## config.mk

```make
export PLATFORM = asap7
export DESIGN_NAME = rpn_stack_engine
export DESIGN_NICKNAME = d
export VERILOG_FILES = /design/src/rtl/rpn_stack_engine.sv
export SDC_FILE = /design/constraint.sdc
export NUM_CORES = 1
export LEC_CHECK = 0
export BUFFER_PORTS_ARGS = -buffer_cell BUFx4_ASAP7_75t_R
export CAP_MARGIN = 20
export CORE_MARGIN = 0.75
export CORE_UTILIZATION = 53
export CORNER = TC
export CTS_CLUSTER_SIZE = 16
export DETAILED_ROUTE_END_ITERATION = 12
export PLACE_DENSITY_LB_ADDON = 0.08
export SLEW_MARGIN = 20
export SYNTH_ARGS = -nofsm -noshare
export SYNTH_HDL_FRONTEND = slang
export SYNTH_SLANG_ARGS = --single-unit
```

## constraint.sdc

```tcl
# times in ps, capacitances in fF
create_clock -name clk -period 390 [get_ports clk]
set_input_delay 19.5 -clock clk [delete_from_list [all_inputs] [get_ports clk]]
set_output_delay 19.5 -clock clk [all_outputs]
set_load 5 [all_outputs]
```

## src/rtl/rpn_stack_engine.sv

```systemverilog
// rpn_stack_engine: reverse-Polish command engine sitting in front of a LIFO.
// Takes one command per handshake, pops operands, computes and pushes the
// result back through the stack's rd/wr port. Flags overflow, underflow and
// illegal opcodes on a one-cycle err pulse with a sticky err_code.
// Build option: define RPN_MUL_EN to enable op 111 as MUL; otherwise it is illegal.
//
// state   | meaning
// --------+-------------------------------------------------------------
// IDLE    | ready for a command
// POP_A   | pop top operand A (DROP: pop and discard)
// POP_B   | pop second operand Bv; on underflow restore A then flag
// EXEC    | R = Bv op A, modulo 2**B
// PUSH    | push latched value (command data, result, dup or restore)
// DUP_RD  | read top without popping
// ERR     | one-cycle err pulse, then IDLE

module rpn_stack_engine #(
  parameter int B = 8
) (
  input  logic         clk,
  input  logic         reset,
  input  logic         cmd_valid,
  output logic         cmd_ready,
  input  logic [2:0]   cmd_op,
  input  logic [B-1:0] cmd_data,
  output logic         stk_rd,
  output logic         stk_wr,
  output logic [B-1:0] stk_w_data,
  input  logic [B-1:0] stk_r_data,
  input  logic         stk_empty,
  input  logic         stk_full,
  output logic [B-1:0] res_data,
  output logic         res_valid,
  output logic         err,
  output logic [1:0]   err_code
);

  typedef enum logic [2:0] {
    S_IDLE, S_POP_A, S_POP_B, S_EXEC, S_PUSH, S_DUP_RD, S_ERR
  } state_t;

  localparam logic [2:0] OP_PUSH = 3'b000;
  localparam logic [2:0] OP_ADD  = 3'b001;
  localparam logic [2:0] OP_SUB  = 3'b010;
  localparam logic [2:0] OP_AND  = 3'b011;
  localparam logic [2:0] OP_OR   = 3'b100;
  localparam logic [2:0] OP_DUP  = 3'b101;
  localparam logic [2:0] OP_DROP = 3'b110;
  localparam logic [2:0] OP_MUL  = 3'b111;

  localparam logic [1:0] CODE_OVF = 2'b01;
  localparam logic [1:0] CODE_UNF = 2'b10;
  localparam logic [1:0] CODE_ILL = 2'b11;

  state_t       state_q, state_d;
  logic [2:0]   op_q, op_d;
  logic [B-1:0] a_q, a_d;
  logic [B-1:0] b_q, b_d;
  logic [B-1:0] val_q, val_d;
  logic [B-1:0] res_q, res_d;
  logic [1:0]   code_q, code_d;
  logic         restore_q, restore_d;

  // State and datapath registers; reset abandons any command in flight.
  always_ff @(posedge clk or posedge reset) begin
    if (reset) begin
      state_q   <= S_IDLE;
      op_q      <= '0;
      a_q       <= '0;
      b_q       <= '0;
      val_q     <= '0;
      res_q     <= '0;
      code_q    <= '0;
      restore_q <= 1'b0;
    end else begin
      state_q   <= state_d;
      op_q      <= op_d;
      a_q       <= a_d;
      b_q       <= b_d;
      val_q     <= val_d;
      res_q     <= res_d;
      code_q    <= code_d;
      restore_q <= restore_d;
    end
  end

  // Next-state, datapath updates and stack strobes. Strobes decode the
  // registered state, qualified by the stack flags seen in that same cycle,
  // so a pop and its empty check always refer to the same stack snapshot.
  always_comb begin
    state_d   = state_q;
    op_d      = op_q;
    a_d       = a_q;
    b_d       = b_q;
    val_d     = val_q;
    res_d     = res_q;
    code_d    = code_q;
    restore_d = restore_q;
    stk_rd    = 1'b0;
    stk_wr    = 1'b0;
    cmd_ready = (state_q == S_IDLE);

    case (state_q)
      S_IDLE: begin
        if (cmd_valid) begin
          op_d      = cmd_op;
          restore_d = 1'b0;
          case (cmd_op)
            OP_PUSH: begin
              val_d   = cmd_data;
              state_d = S_PUSH;
            end
            OP_DUP:  state_d = S_DUP_RD;
`ifdef RPN_MUL_EN
            OP_MUL:  state_d = S_POP_A;
`else
            OP_MUL: begin
              code_d  = CODE_ILL;
              state_d = S_ERR;
            end
`endif
            default: state_d = S_POP_A;
          endcase
        end
      end

      S_POP_A: begin
        if (stk_empty) begin
          code_d  = CODE_UNF;
          state_d = S_ERR;
        end else begin
          stk_rd  = 1'b1;
          a_d     = stk_r_data;
          state_d = (op_q == OP_DROP) ? S_IDLE : S_POP_B;
        end
      end

      // A lone operand is pushed back so an underflow leaves the stack as it was.
      S_POP_B: begin
        if (stk_empty) begin
          val_d     = a_q;
          restore_d = 1'b1;
          state_d   = S_PUSH;
        end else begin
          stk_rd  = 1'b1;
          b_d     = stk_r_data;
          state_d = S_EXEC;
        end
      end

      S_EXEC: begin
        case (op_q)
          OP_ADD:  val_d = b_q + a_q;
          OP_SUB:  val_d = b_q - a_q;
          OP_AND:  val_d = b_q & a_q;
          OP_OR:   val_d = b_q | a_q;
`ifdef RPN_MUL_EN
          OP_MUL:  val_d = b_q * a_q;
`endif
          default: val_d = val_q;
        endcase
        state_d = S_PUSH;
      end

      S_PUSH: begin
        if (stk_full) begin
          code_d  = CODE_OVF;
          state_d = S_ERR;
        end else begin
          stk_wr = 1'b1;
          res_d  = val_q;
          if (restore_q) begin
            restore_d = 1'b0;
            code_d    = CODE_UNF;
            state_d   = S_ERR;
          end else begin
            state_d = S_IDLE;
          end
        end
      end

      S_DUP_RD: begin
        if (stk_empty) begin
          code_d  = CODE_UNF;
          state_d = S_ERR;
        end else if (stk_full) begin
          code_d  = CODE_OVF;
          state_d = S_ERR;
        end else begin
          val_d   = stk_r_data;
          state_d = S_PUSH;
        end
      end

      S_ERR:   state_d = S_IDLE;

      default: state_d = S_IDLE;
    endcase
  end

  assign stk_w_data = val_q;
  assign res_valid  = stk_wr;
  assign res_data   = stk_wr ? val_q : res_q;
  assign err        = (state_q == S_ERR);
  assign err_code   = code_q;

endmodule
```

==> results.md, run 1 <==
* Gr ovfl total at 0
* Max cap viols at 0
* Main combinational cell family by area after synthesis: compound AO/OA/AOI/OAI gates
* Crit-path cells: BUFx3 -> INVx2 -> OA33x2 -> BUFx3 -> AND3x1 -> OA21x2 -> OR4x1 -> MAJx2 -> XNOR2x2 -> AO221x1 -> OA211x2
* Die height at ~11 um
* Slew HR at between 60% and 70%
* Crit start category: flip-flop
* Seq/Total Area, Yosys at roughly a third
* Synth top cells by count: OA21x2 (43), DFFASRHQNx1 (41), NAND2x1 (38)
* Outcome: complete, but fails checks
* Mapped Cells at 370
* Largest cells by area after synthesis: DFFASRHQNx1 (32%), OA21x2 (9.1%), NAND2x1 (6.9%)
* Hpwl dp at ~850 um
* Clock Sinks at 41
* WL/cell at roughly 1.9 um
* Share of layout cells above drive strength 1 at between 40% and 50%
* Reg area at ~16 um2
* Routability congestion estimate at 0.594
* Max clock buf depth at 2
* Reg clk slew, reported paths at slightly above 40 ps
* Async S/R FF share, synth at between 90% and 100%
* Number of antenna-violating nets in the routed design at 0
* Bufs and invs on worst path at 3
* Critical path capture point type: flip-flop
* Clock Skew at about 6.1 ps
* DRC errors left at 0
* Area Overhead vs Synth at 25.3%
* Skew-Pair Late Insertion Delay at approximately 57 ps
* RSZ-0062 raised after global routing: true
* Critical path type: flip-flop to flip-flop
* Maximum VDD drop at roughly 5.6 mV
* Core ar. at 89.8 um2
* # diodes at 0
* Post-Route WL at approximately 1100 um
* Cts bufs inserted at 5
* WP data arrival at approximately 450 ps
* Footprint of the multi-input gates at 28.8 um2
* I/O pin total at 47
* Post-synth cell types at 42
* Syn Area/Cell at about 0.13 um2
* Leak Pwr at approximately 47 nW
* Hold/Removal Path Class: input port to flip-flop
* Critical Path Slowest Stage Cell: DFFASRHQNx1
* DR iter-0 viols at roughly 140
* Vias/cell at 7.06
* Final Cell Area at just over 60 um2
* Pin count of the biggest net entering global routing at 42
* CTS tree: done
* All-Layer GR Usage at between 10% and 20%
* Count leader, synth: OA21x2
* Main flop type after synthesis: DFFASRHQNx1
* Final slew viol count at 0
* CP peak stage delay at approximately 85 ps
* Final net count at 517
* Synth warn at 1
* Fin worst setup slack at -14.2 ps
* Die Area at 122 um2
* Root Driver: BUFx2
* Global-route wire length before repair at approximately 1700 um
* CTS H-Tree Depth at 2
* Cell repeated most along the worst path: BUFx3
* Fin crit period at slightly above 400 ps
* Maximum fanout along the worst path at 6
* CP top delay family: compound AO/OA/AOI/OAI gates
* Fill count at between 500 and 600
* Tightest Pin Transition at roughly 120 ps
* PD cells at around 22,000 nW/um2
* Initial Utilization at between 50 and 60%
* Synth top area share at about a third
* Setup violators final at 4
* Final core utilization at approximately two thirds
* Cell area after synthesis at 48.1 um2
* Post-synthesis compound-gate area fraction at 31.5%
* Hold Fails Final Rpt at 0
* DRT Pass-1 Iters at 4
* Via count at approximately 4.0k
* Failing checks: setup timing
* Simple-gate share of the synthesized area at between 20 and 25%
* Seq cells post-synth at slightly above 40
* Row cnt at 35
* Post-synth top area cell: DFFASRHQNx1
* Peak Freq at ~2.5 GHz
* Adder-Cell Fraction of Synth Area at less than 1%
* Worst Path Required at around 430 ps
* XOR/XNOR Fraction of Synth Area at 5.03%
* Die extent in x at about 11 um
* Port-buffer cells at 46
* Vias in the first global route at between 3k and 4k
* DP Area at approximately 58 um2
* Fin crit share at 104%
* Pwr Total at between 1 and 1.5 mW
## routing by layer
layer | wire length [um] | vias to the layer above | GRT usage, %
M7 | 0 | - | 0
M6 | 0 | 0 | 0
M5 | 19 | 0 | 1.98
M4 | 125 | 30 | 2.57
M3 | 548 | 249 | 23.3
M2 | 393 | 2175 | 25.5
M1 | - | 1522 | -
## final timing paths
path                       slack, ps            end        start  cells past startpoint
min in group asynchronous          6  stk_w_data[3]        reset                      3
min                                2    err_code[0]    stk_empty                      4
max                              -14  stk_w_data[5]       a_q[1]                     11
min reg2reg                       56    err_code[1]  err_code[1]                      1
max reg2reg                      -14  stk_w_data[5]       a_q[1]                     11
max in group asynchronous        350         b_q[4]        reset                      3
## metrics by stage
stage	worst slack (ps)	setup TNS (ps)	hold slack [ps]	cells
after floorplan	0.194	0	30.2	410
after global placement	-5.58	-12.4	55.9	539
after detailed placement	-13.4	-30.9	55.9	539
after CTS	-11.3	-35.0	0.306	560
after global routing	-22.7	-73.8	0.591	563
final	-14.2	-32.3	2.15	563
## registers in the layout (all words and copies together), names as in the netlist
register and count:
b_q 8, res_q 8, state_q 3, err_code 2, restore_q 1, stk_w_data 8
a_q 8, op_q 3
## worst reg2reg max path: stages, from the launching register on
cell and delay, ps:
DFFASRHQNx1 85, BUFx3 31, INVx2 8, OA33x2 42, BUFx3 24, AND3x1 22, OA21x2 28, OR4x1 40
MAJx2 30, XNOR2x2 30, AO221x1 24, OA211x2 27
## cells by family (layout without fill, tap and decap cells)
family          after synthesis  count (layout)
compound gates              130             130
xor+xnor                     15              15
flops                        41              41
simple gates                116             116
buf+inv                      64             147
other cells                   1              41
fa+ha+maj                     3               3
## where the power goes
| part | internal [mW] | switching (mW) |
|---|---|---|
| Clock | 0.0358 | 0.0431 |
| Sequential | 0.214 | 0.0633 |
| Combinational | 0.528 | 0.452 |
| Total | 0.778 | 0.558 |
## placed cells by master, fill, tap and decap left out, types with 3 or more instances in the layout
master,count
OR3x1,16
TIEHIx1,41
AO21x1,25
INVx2,4
OR5x1,3
OA211x2,14
OA21x2,43
DFFASRHQNx1,41
AND2x2,11
XNOR2x2,12
INVx1,33
AO221x1,15
NAND2x1,38
BUFx3,39
AND3x1,21
AO32x1,3
OR4x1,4
NOR2x1,6
OAI21x1,8
BUFx6f,3
AOI21x1,7
OR2x2,8
BUFx4,46
BUFx2,18
## layout make-up
| class | count | share of cell area [%] |
|---|---|---|
| Clock inverter | 1 | 0.145 |
| Tie cell | 41 | 2.97 |
| Sequential cell | 41 | 25.8 |
| Multi-Input combinational cell | 264 | 47.8 |
| Inverter | 38 | 2.90 |
| Clock buffer | 7 | 1.28 |
| Timing Repair Buffer | 101 | 15.7 |
| Tap cell | 70 | 3.38 |
## repair_timing
action | in CTS | in global routing
hold buffers | 11 | 1
pin swaps | 1 | 7
setup buffers | 2 | 1
cloned | 0 | 1
hold endpoints to repair | 17 | 1
gates resized for setup | 0 | 3
endpoints found under the setup margin | 4 | 12
No activity file was read; power rests on OpenSTA's default activity.
==> run 2, diff against run 1 <==
RECOVER_POWER = 100   (was not set)
==> results.md, run 2 (synthesis results as in run 1) <==
* Outcome: complete, but fails checks
* Failing checks: setup timing
* Gr ovfl total at 0
* Final Cell Area at approximately 60 um2
* Leak Pwr at 46.2 nW
* Comb power frac at between 70% and 80%
* Die Area at around 120 um2
* Slew HR at between 40% and 50%
* Fin crit period at between 400 and 500 ps
* DRC errors left at 0
* Final slew viol count at 0
* Row cnt at 35
* Die extent in x at 11.0 um
* DR iter-0 viols at 138
* CP top delay family: compound AO/OA/AOI/OAI gates
* Pwr Total at between 1 and 1.5 mW
* Most common cell after layout, fill and taps aside: BUFx4
* Via count at roughly 4.0k
* Reg clk slew, reported paths at roughly 40 ps
* Pre-CTS setup slack at -13.4 ps
* Setup TNS at -39.6 ps
* RSZ-0062 raised after global routing: true
* Switch Pwr at approximately 0.56 mW
* Placed cell count at 539
* Hold Path Cell Cnt at 4
* Root Driver: BUFx2
* Initial Utilization at between 50% and 60%
* Routability congestion estimate at ~0.6
* Pin count of the biggest net entering global routing at between 40 and 50
* Port-buffer cells at 46
* Global-route wire length before repair at roughly 1700 um
* CTS tree: done
* I/O pin total at 47
* Hold Fails Final Rpt at 0
* Cell repeated most along the worst path: BUFx3
* Final core utilization at between 60 and 70%
* Critical path capture point type: flip-flop
* Setup violators final at 11
* Tightest Pin Transition at roughly 170 ps
* Skew-Pair Late Insertion Delay at roughly 57 ps
* Area Overhead vs Synth at 25.0%
* Int Pwr at 0.775 mW
* Fin worst setup slack at -14.5 ps
* Final net count at between 500 and 600
* Critical path type: flip-flop to flip-flop
* Cts bufs inserted at 5
* Crit start category: flip-flop
* Fin crit share at 104%
* Core ar. at 89.8 um2
* WL/cell at 1.92 um
* Max clock buf depth at 2
* Sw frac at about two fifths
* Vias/cell at 7.05
* Maximum fanout along the worst path at 6
* WP data arrival at ~450 ps
* Hpwl dp at 854 um
* R2r setup slk at -15 ps
* Die height at ~11 um
* Number of antenna-violating nets in the routed design at 0
* Worst r2r path cells at 11
* # diodes at 0
* WP depth at 11
* Hold/Removal Path Class: input port to flip-flop
* Peak Freq at ~2.5 GHz
* Share of layout cells above drive strength 1 at a little under half
* CTS H-Tree Depth at 2
* Critical Path Slowest Stage Cell: DFFASRHQNx1
* Worst hold margin at 2.83 ps
* Fill count at about 540
* Non-filler cells, final at ~560
* Clock Power Share at roughly 6%
* Maximum VDD drop at 5.60 mV
* PD cells at 22,100 nW/um2
* Clock Skew at 6.53 ps
* All-Layer GR Usage at 11.0%
* Worst Path Required at between 400 and 500 ps
* Bufs and invs on worst path at 3
* RR Endpoint: stk_w_data[5]
* Crit-path cells: BUFx3 -> INVx2 -> OA33x2 -> BUFx3 -> AND3x1 -> OA21x2 -> OR4x1 -> MAJx2 -> XNOR2x2 -> AO221x1 -> OA211x2
* Sequential share of power at a little over a fifth
* Max cap viols at 0
* Post-Route WL at about 1100 um
* DRT Pass-1 Iters at 4
* WHS Endpoint: err_code[0]
* Commonest non-fill, non-tap cells in the layout: BUFx4 (46), OA21x2 (43), DFFASRHQNx1 (41), TIEHIx1 (41), NAND2x1 (38)
* Clock Sinks at between 40 and 50
* Crit path from: a_q[1]
* Hold Crit Start: stk_empty
* R2R Path Start: a_q[1]
* DP Area at ~58 um2
* CP peak stage delay at about 85 ps
* Vias in the first global route at 3,544
==> run 2: timing repair <==
action,CTS,global route
setup endpoints to repair,4,12
setup buffers,2,1
hold endpoints to repair,17,1
gates cloned,0,1
pin swaps,1,7
hold buffers,11,1
gates resized for setup,0,3
==> run 2: tightest hold or removal path: cells and delay by family <==
family | cells | cell delay [ps]
AOI/OAI and AO/OA | 2 | 21
buffers and inverters | 1 | 26
and+or+nand+nor | 1 | 12
==> run 2: worst max-delay path by stage <==
stage / endpoint / slack (ps)
floorplan: stk_w_data[4] / 0.2
global placement: stk_w_data[7] / -6
detailed placement: stk_w_data[4] / -13
CTS: stk_w_data[7] / -11
global route: stk_w_data[7] / -23
finish: stk_w_data[5] / -15
==> run 2: power by group through the flow <==
stage | clock network (mW) | logic, mW | registers [mW]
finish | 0.0791 | 0.976 | 0.278
floorplan | 0 | 0.783 | 0.260
detailed placement | 0 | 0.956 | 0.284
global route | 0.0830 | 1.01 | 0.282
global placement | 0 | 0.950 | 0.282
CTS | 0.0802 | 0.966 | 0.277
==> run 2: area by class of cell <==
| cell class | instances | area (um2) | share of cell area [%] |
|---|---|---|---|
| clock buffers | 7 | 0.773 | 1.28 |
| clock inverters | 1 | 0.0875 | 0.145 |
| inverters | 38 | 1.75 | 2.91 |
| multi-input cells | 264 | 28.8 | 47.9 |
| flip-flops and latches | 41 | 15.5 | 25.8 |
| well taps | 70 | 2.04 | 3.39 |
| tie cells | 41 | 1.79 | 2.98 |
| repair buffers | 101 | 9.40 | 15.6 |
==> run 2: metal layers <==
metal,GRT usage (%),routed length [um],part of all wire (%),vias to the layer above
M1,-,-,-,1522
M2,25.5,393,36,2178
M3,23.3,550,51,238
M4,2.57,119,11,32
M5,1.98,20,1.8,0
M6,0,0,0,0
M7,0,0,0,-
==> run 3, diff against run 2 <==
CORE_ASPECT_RATIO = 1.1   (was not set)
CORE_UTILIZATION = 40   (was 53)
SLEW_MARGIN = 25   (was 20)
==> results.md, run 3 (synthesis results as in run 1) <==
* Outcome: complete, but fails checks
* Failing checks: setup timing
* Placed cell count at ~560
* Fin worst setup slack at -12.8 ps
* I/O pin total at 47
* Via count at 4,043
* Wl on M2 at ~460 um
* RSZ-0062 raised after global routing: true
* Final Cell Area at about 60 um2
* WL/cell at 2.05 um
* CTS tree: done
* All-Layer GR Usage at a little under a tenth
* Non-filler cells, final at between 500 and 600
* Worst r2r path cells at 9
* Reg clk slew, reported paths at approximately 25 ps
* Gr ovfl total at 0
* Number of antenna-violating nets in the routed design at 0
* # diodes at 0
* Clock Skew at between 3 and 4 ps
* Pin count of the biggest net entering global routing at 24
* Worst hold margin at 7.26 ps
* Root Driver: BUFx4
* Row cnt at 42
* Final net count at slightly above 500
* R2R Path Start: a_q[1]
* Fin crit share at 103%
* Hold/Removal Path Class: input port to asynchronous set/reset pin
* Clock Sinks at 41
* Most common cell after layout, fill and taps aside: BUFx4
* Max cap viols at 0
* Routability congestion estimate at roughly 0.58
* WP data arrival at ~460 ps
* Critical path type: flip-flop to flip-flop
* Setup violators final at 4
* DRT Pass-1 Iters at 4
* Vias in the first global route at 3,633
* Worst Path Required at 443 ps
* Die height at around 13 um
* Leak Pwr at about 46 nW
* Crit start category: flip-flop
* Post-Route WL at around 1200 um
* R2r setup slk at -13 ps
* Max clock buf depth at 2
* DP Area at around 59 um2
* Die extent in x at around 12 um
* Final slew viol count at 0
* Critical path capture point type: flip-flop
* M4 routed WL at 87 um
* Final core utilization at between 50% and 60%
* Initial Utilization at about two fifths
* PD cells at about 22,000 nW/um2
* Skew-Pair Late Insertion Delay at approximately 58 ps
* DRC errors left at 0
* Maximum fanout along the worst path at 5
* Peak Freq at 2.48 GHz
* Cts bufs inserted at 5
* Hold Fails Final Rpt at 0
* CTS H-Tree Depth at 2
* Maximum VDD drop at 8.27 mV
* Port-buffer cells at 46
* RR Endpoint: stk_w_data[7]
* Hpwl dp at 920 um
* M3 WL post-DR at 610 um
* Pre-CTS setup slack at -7.54 ps
* DR iter-0 viols at 114
* Share of layout cells above drive strength 1 at about 45%
* Die Area at 156 um2
* Fin crit period at between 400 and 500 ps
* Global-route wire length before repair at approximately 1800 um
* Vias/cell at about 7.0
* Tightest Pin Transition at about 180 ps
* Setup TNS at -32.4 ps
* Pwr Total at approximately 1.3 mW
* Area Overhead vs Synth at 25.4%
* Slew HR at a little over two fifths
* Commonest non-fill, non-tap cells in the layout: BUFx4 (51), OA21x2 (43), DFFASRHQNx1 (41), TIEHIx1 (41), NAND2x1 (38)
* Core ar. at around 120 um2
[run 3: changes by cell type in the layout (fill, tap and decap cells not counted), sizes merged]
cell  previous run  this run
BUF            108       106
[run 3: how the worst max path moves through the flow]
| stage | from | endpoint | slack [ps] |
|---|---|---|---|
| after floorplan | op_q[1] | stk_w_data[4] | 0.2 |
| after global placement | a_q[1] | stk_w_data[7] | -5 |
| after detailed placement | a_q[0] | stk_w_data[4] | -8 |
| after CTS | a_q[0] | stk_w_data[7] | -10 |
| after global routing | a_q[0] | stk_w_data[7] | -18 |
| final | a_q[1] | stk_w_data[7] | -13 |
[run 3: final cells by class]
type | count | area [um2]
inverter | 38 | 1.76
clock inverter | 1 | 0.0729
tap | 84 | 2.45
fill | 708 | 57.8
sequential | 41 | 15.5
tie | 41 | 1.79
timing repair buffer | 100 | 9.32
clock buffer | 6 | 0.714
multi-input combinational | 264 | 28.7
[run 3: repair_timing]
action / 4_1_cts / 5_1_grt
hold buffers: 11 / 0
pin swaps: 2 / 9
endpoints found under the hold margin: 17 / 0
gates resized for setup: 0 / 2
endpoints found under the setup margin: 4 / 4
setup buffers: 1 / 1
[run 3: where the power goes]
part | total, mW | internal, mW | leakage, nW | switching [mW]
Sequential | 0.274 | 0.215 | 7.70 | 0.0590
Clock | 0.0772 | 0.0351 | 0.981 | 0.0421
Combinational | 0.972 | 0.519 | 37.3 | 0.454
[run 3: metal layers]
metal | share of wire [%] | global-route usage [%] | vias up
M4 | 7.4 | 1.96 | 28
M5 | 1.6 | 1.48 | 0
M2 | 39 | 21.5 | 2311
M3 | 52 | 20.4 | 186
M7 | 0 | 0 | -
M6 | 0 | 0 | 0
M1 | - | - | 1518
[run 3: worst max-delay path: stages, from the launching register on]
cell,delay (ps)
DFFASRHQNx1,81
BUFx2,35
AO33x2,41
XNOR2x2,31
OA211x2,42
OR5x1,46
AND5x1,29
XNOR2x1,22
AO222x2,42
AO221x1,28
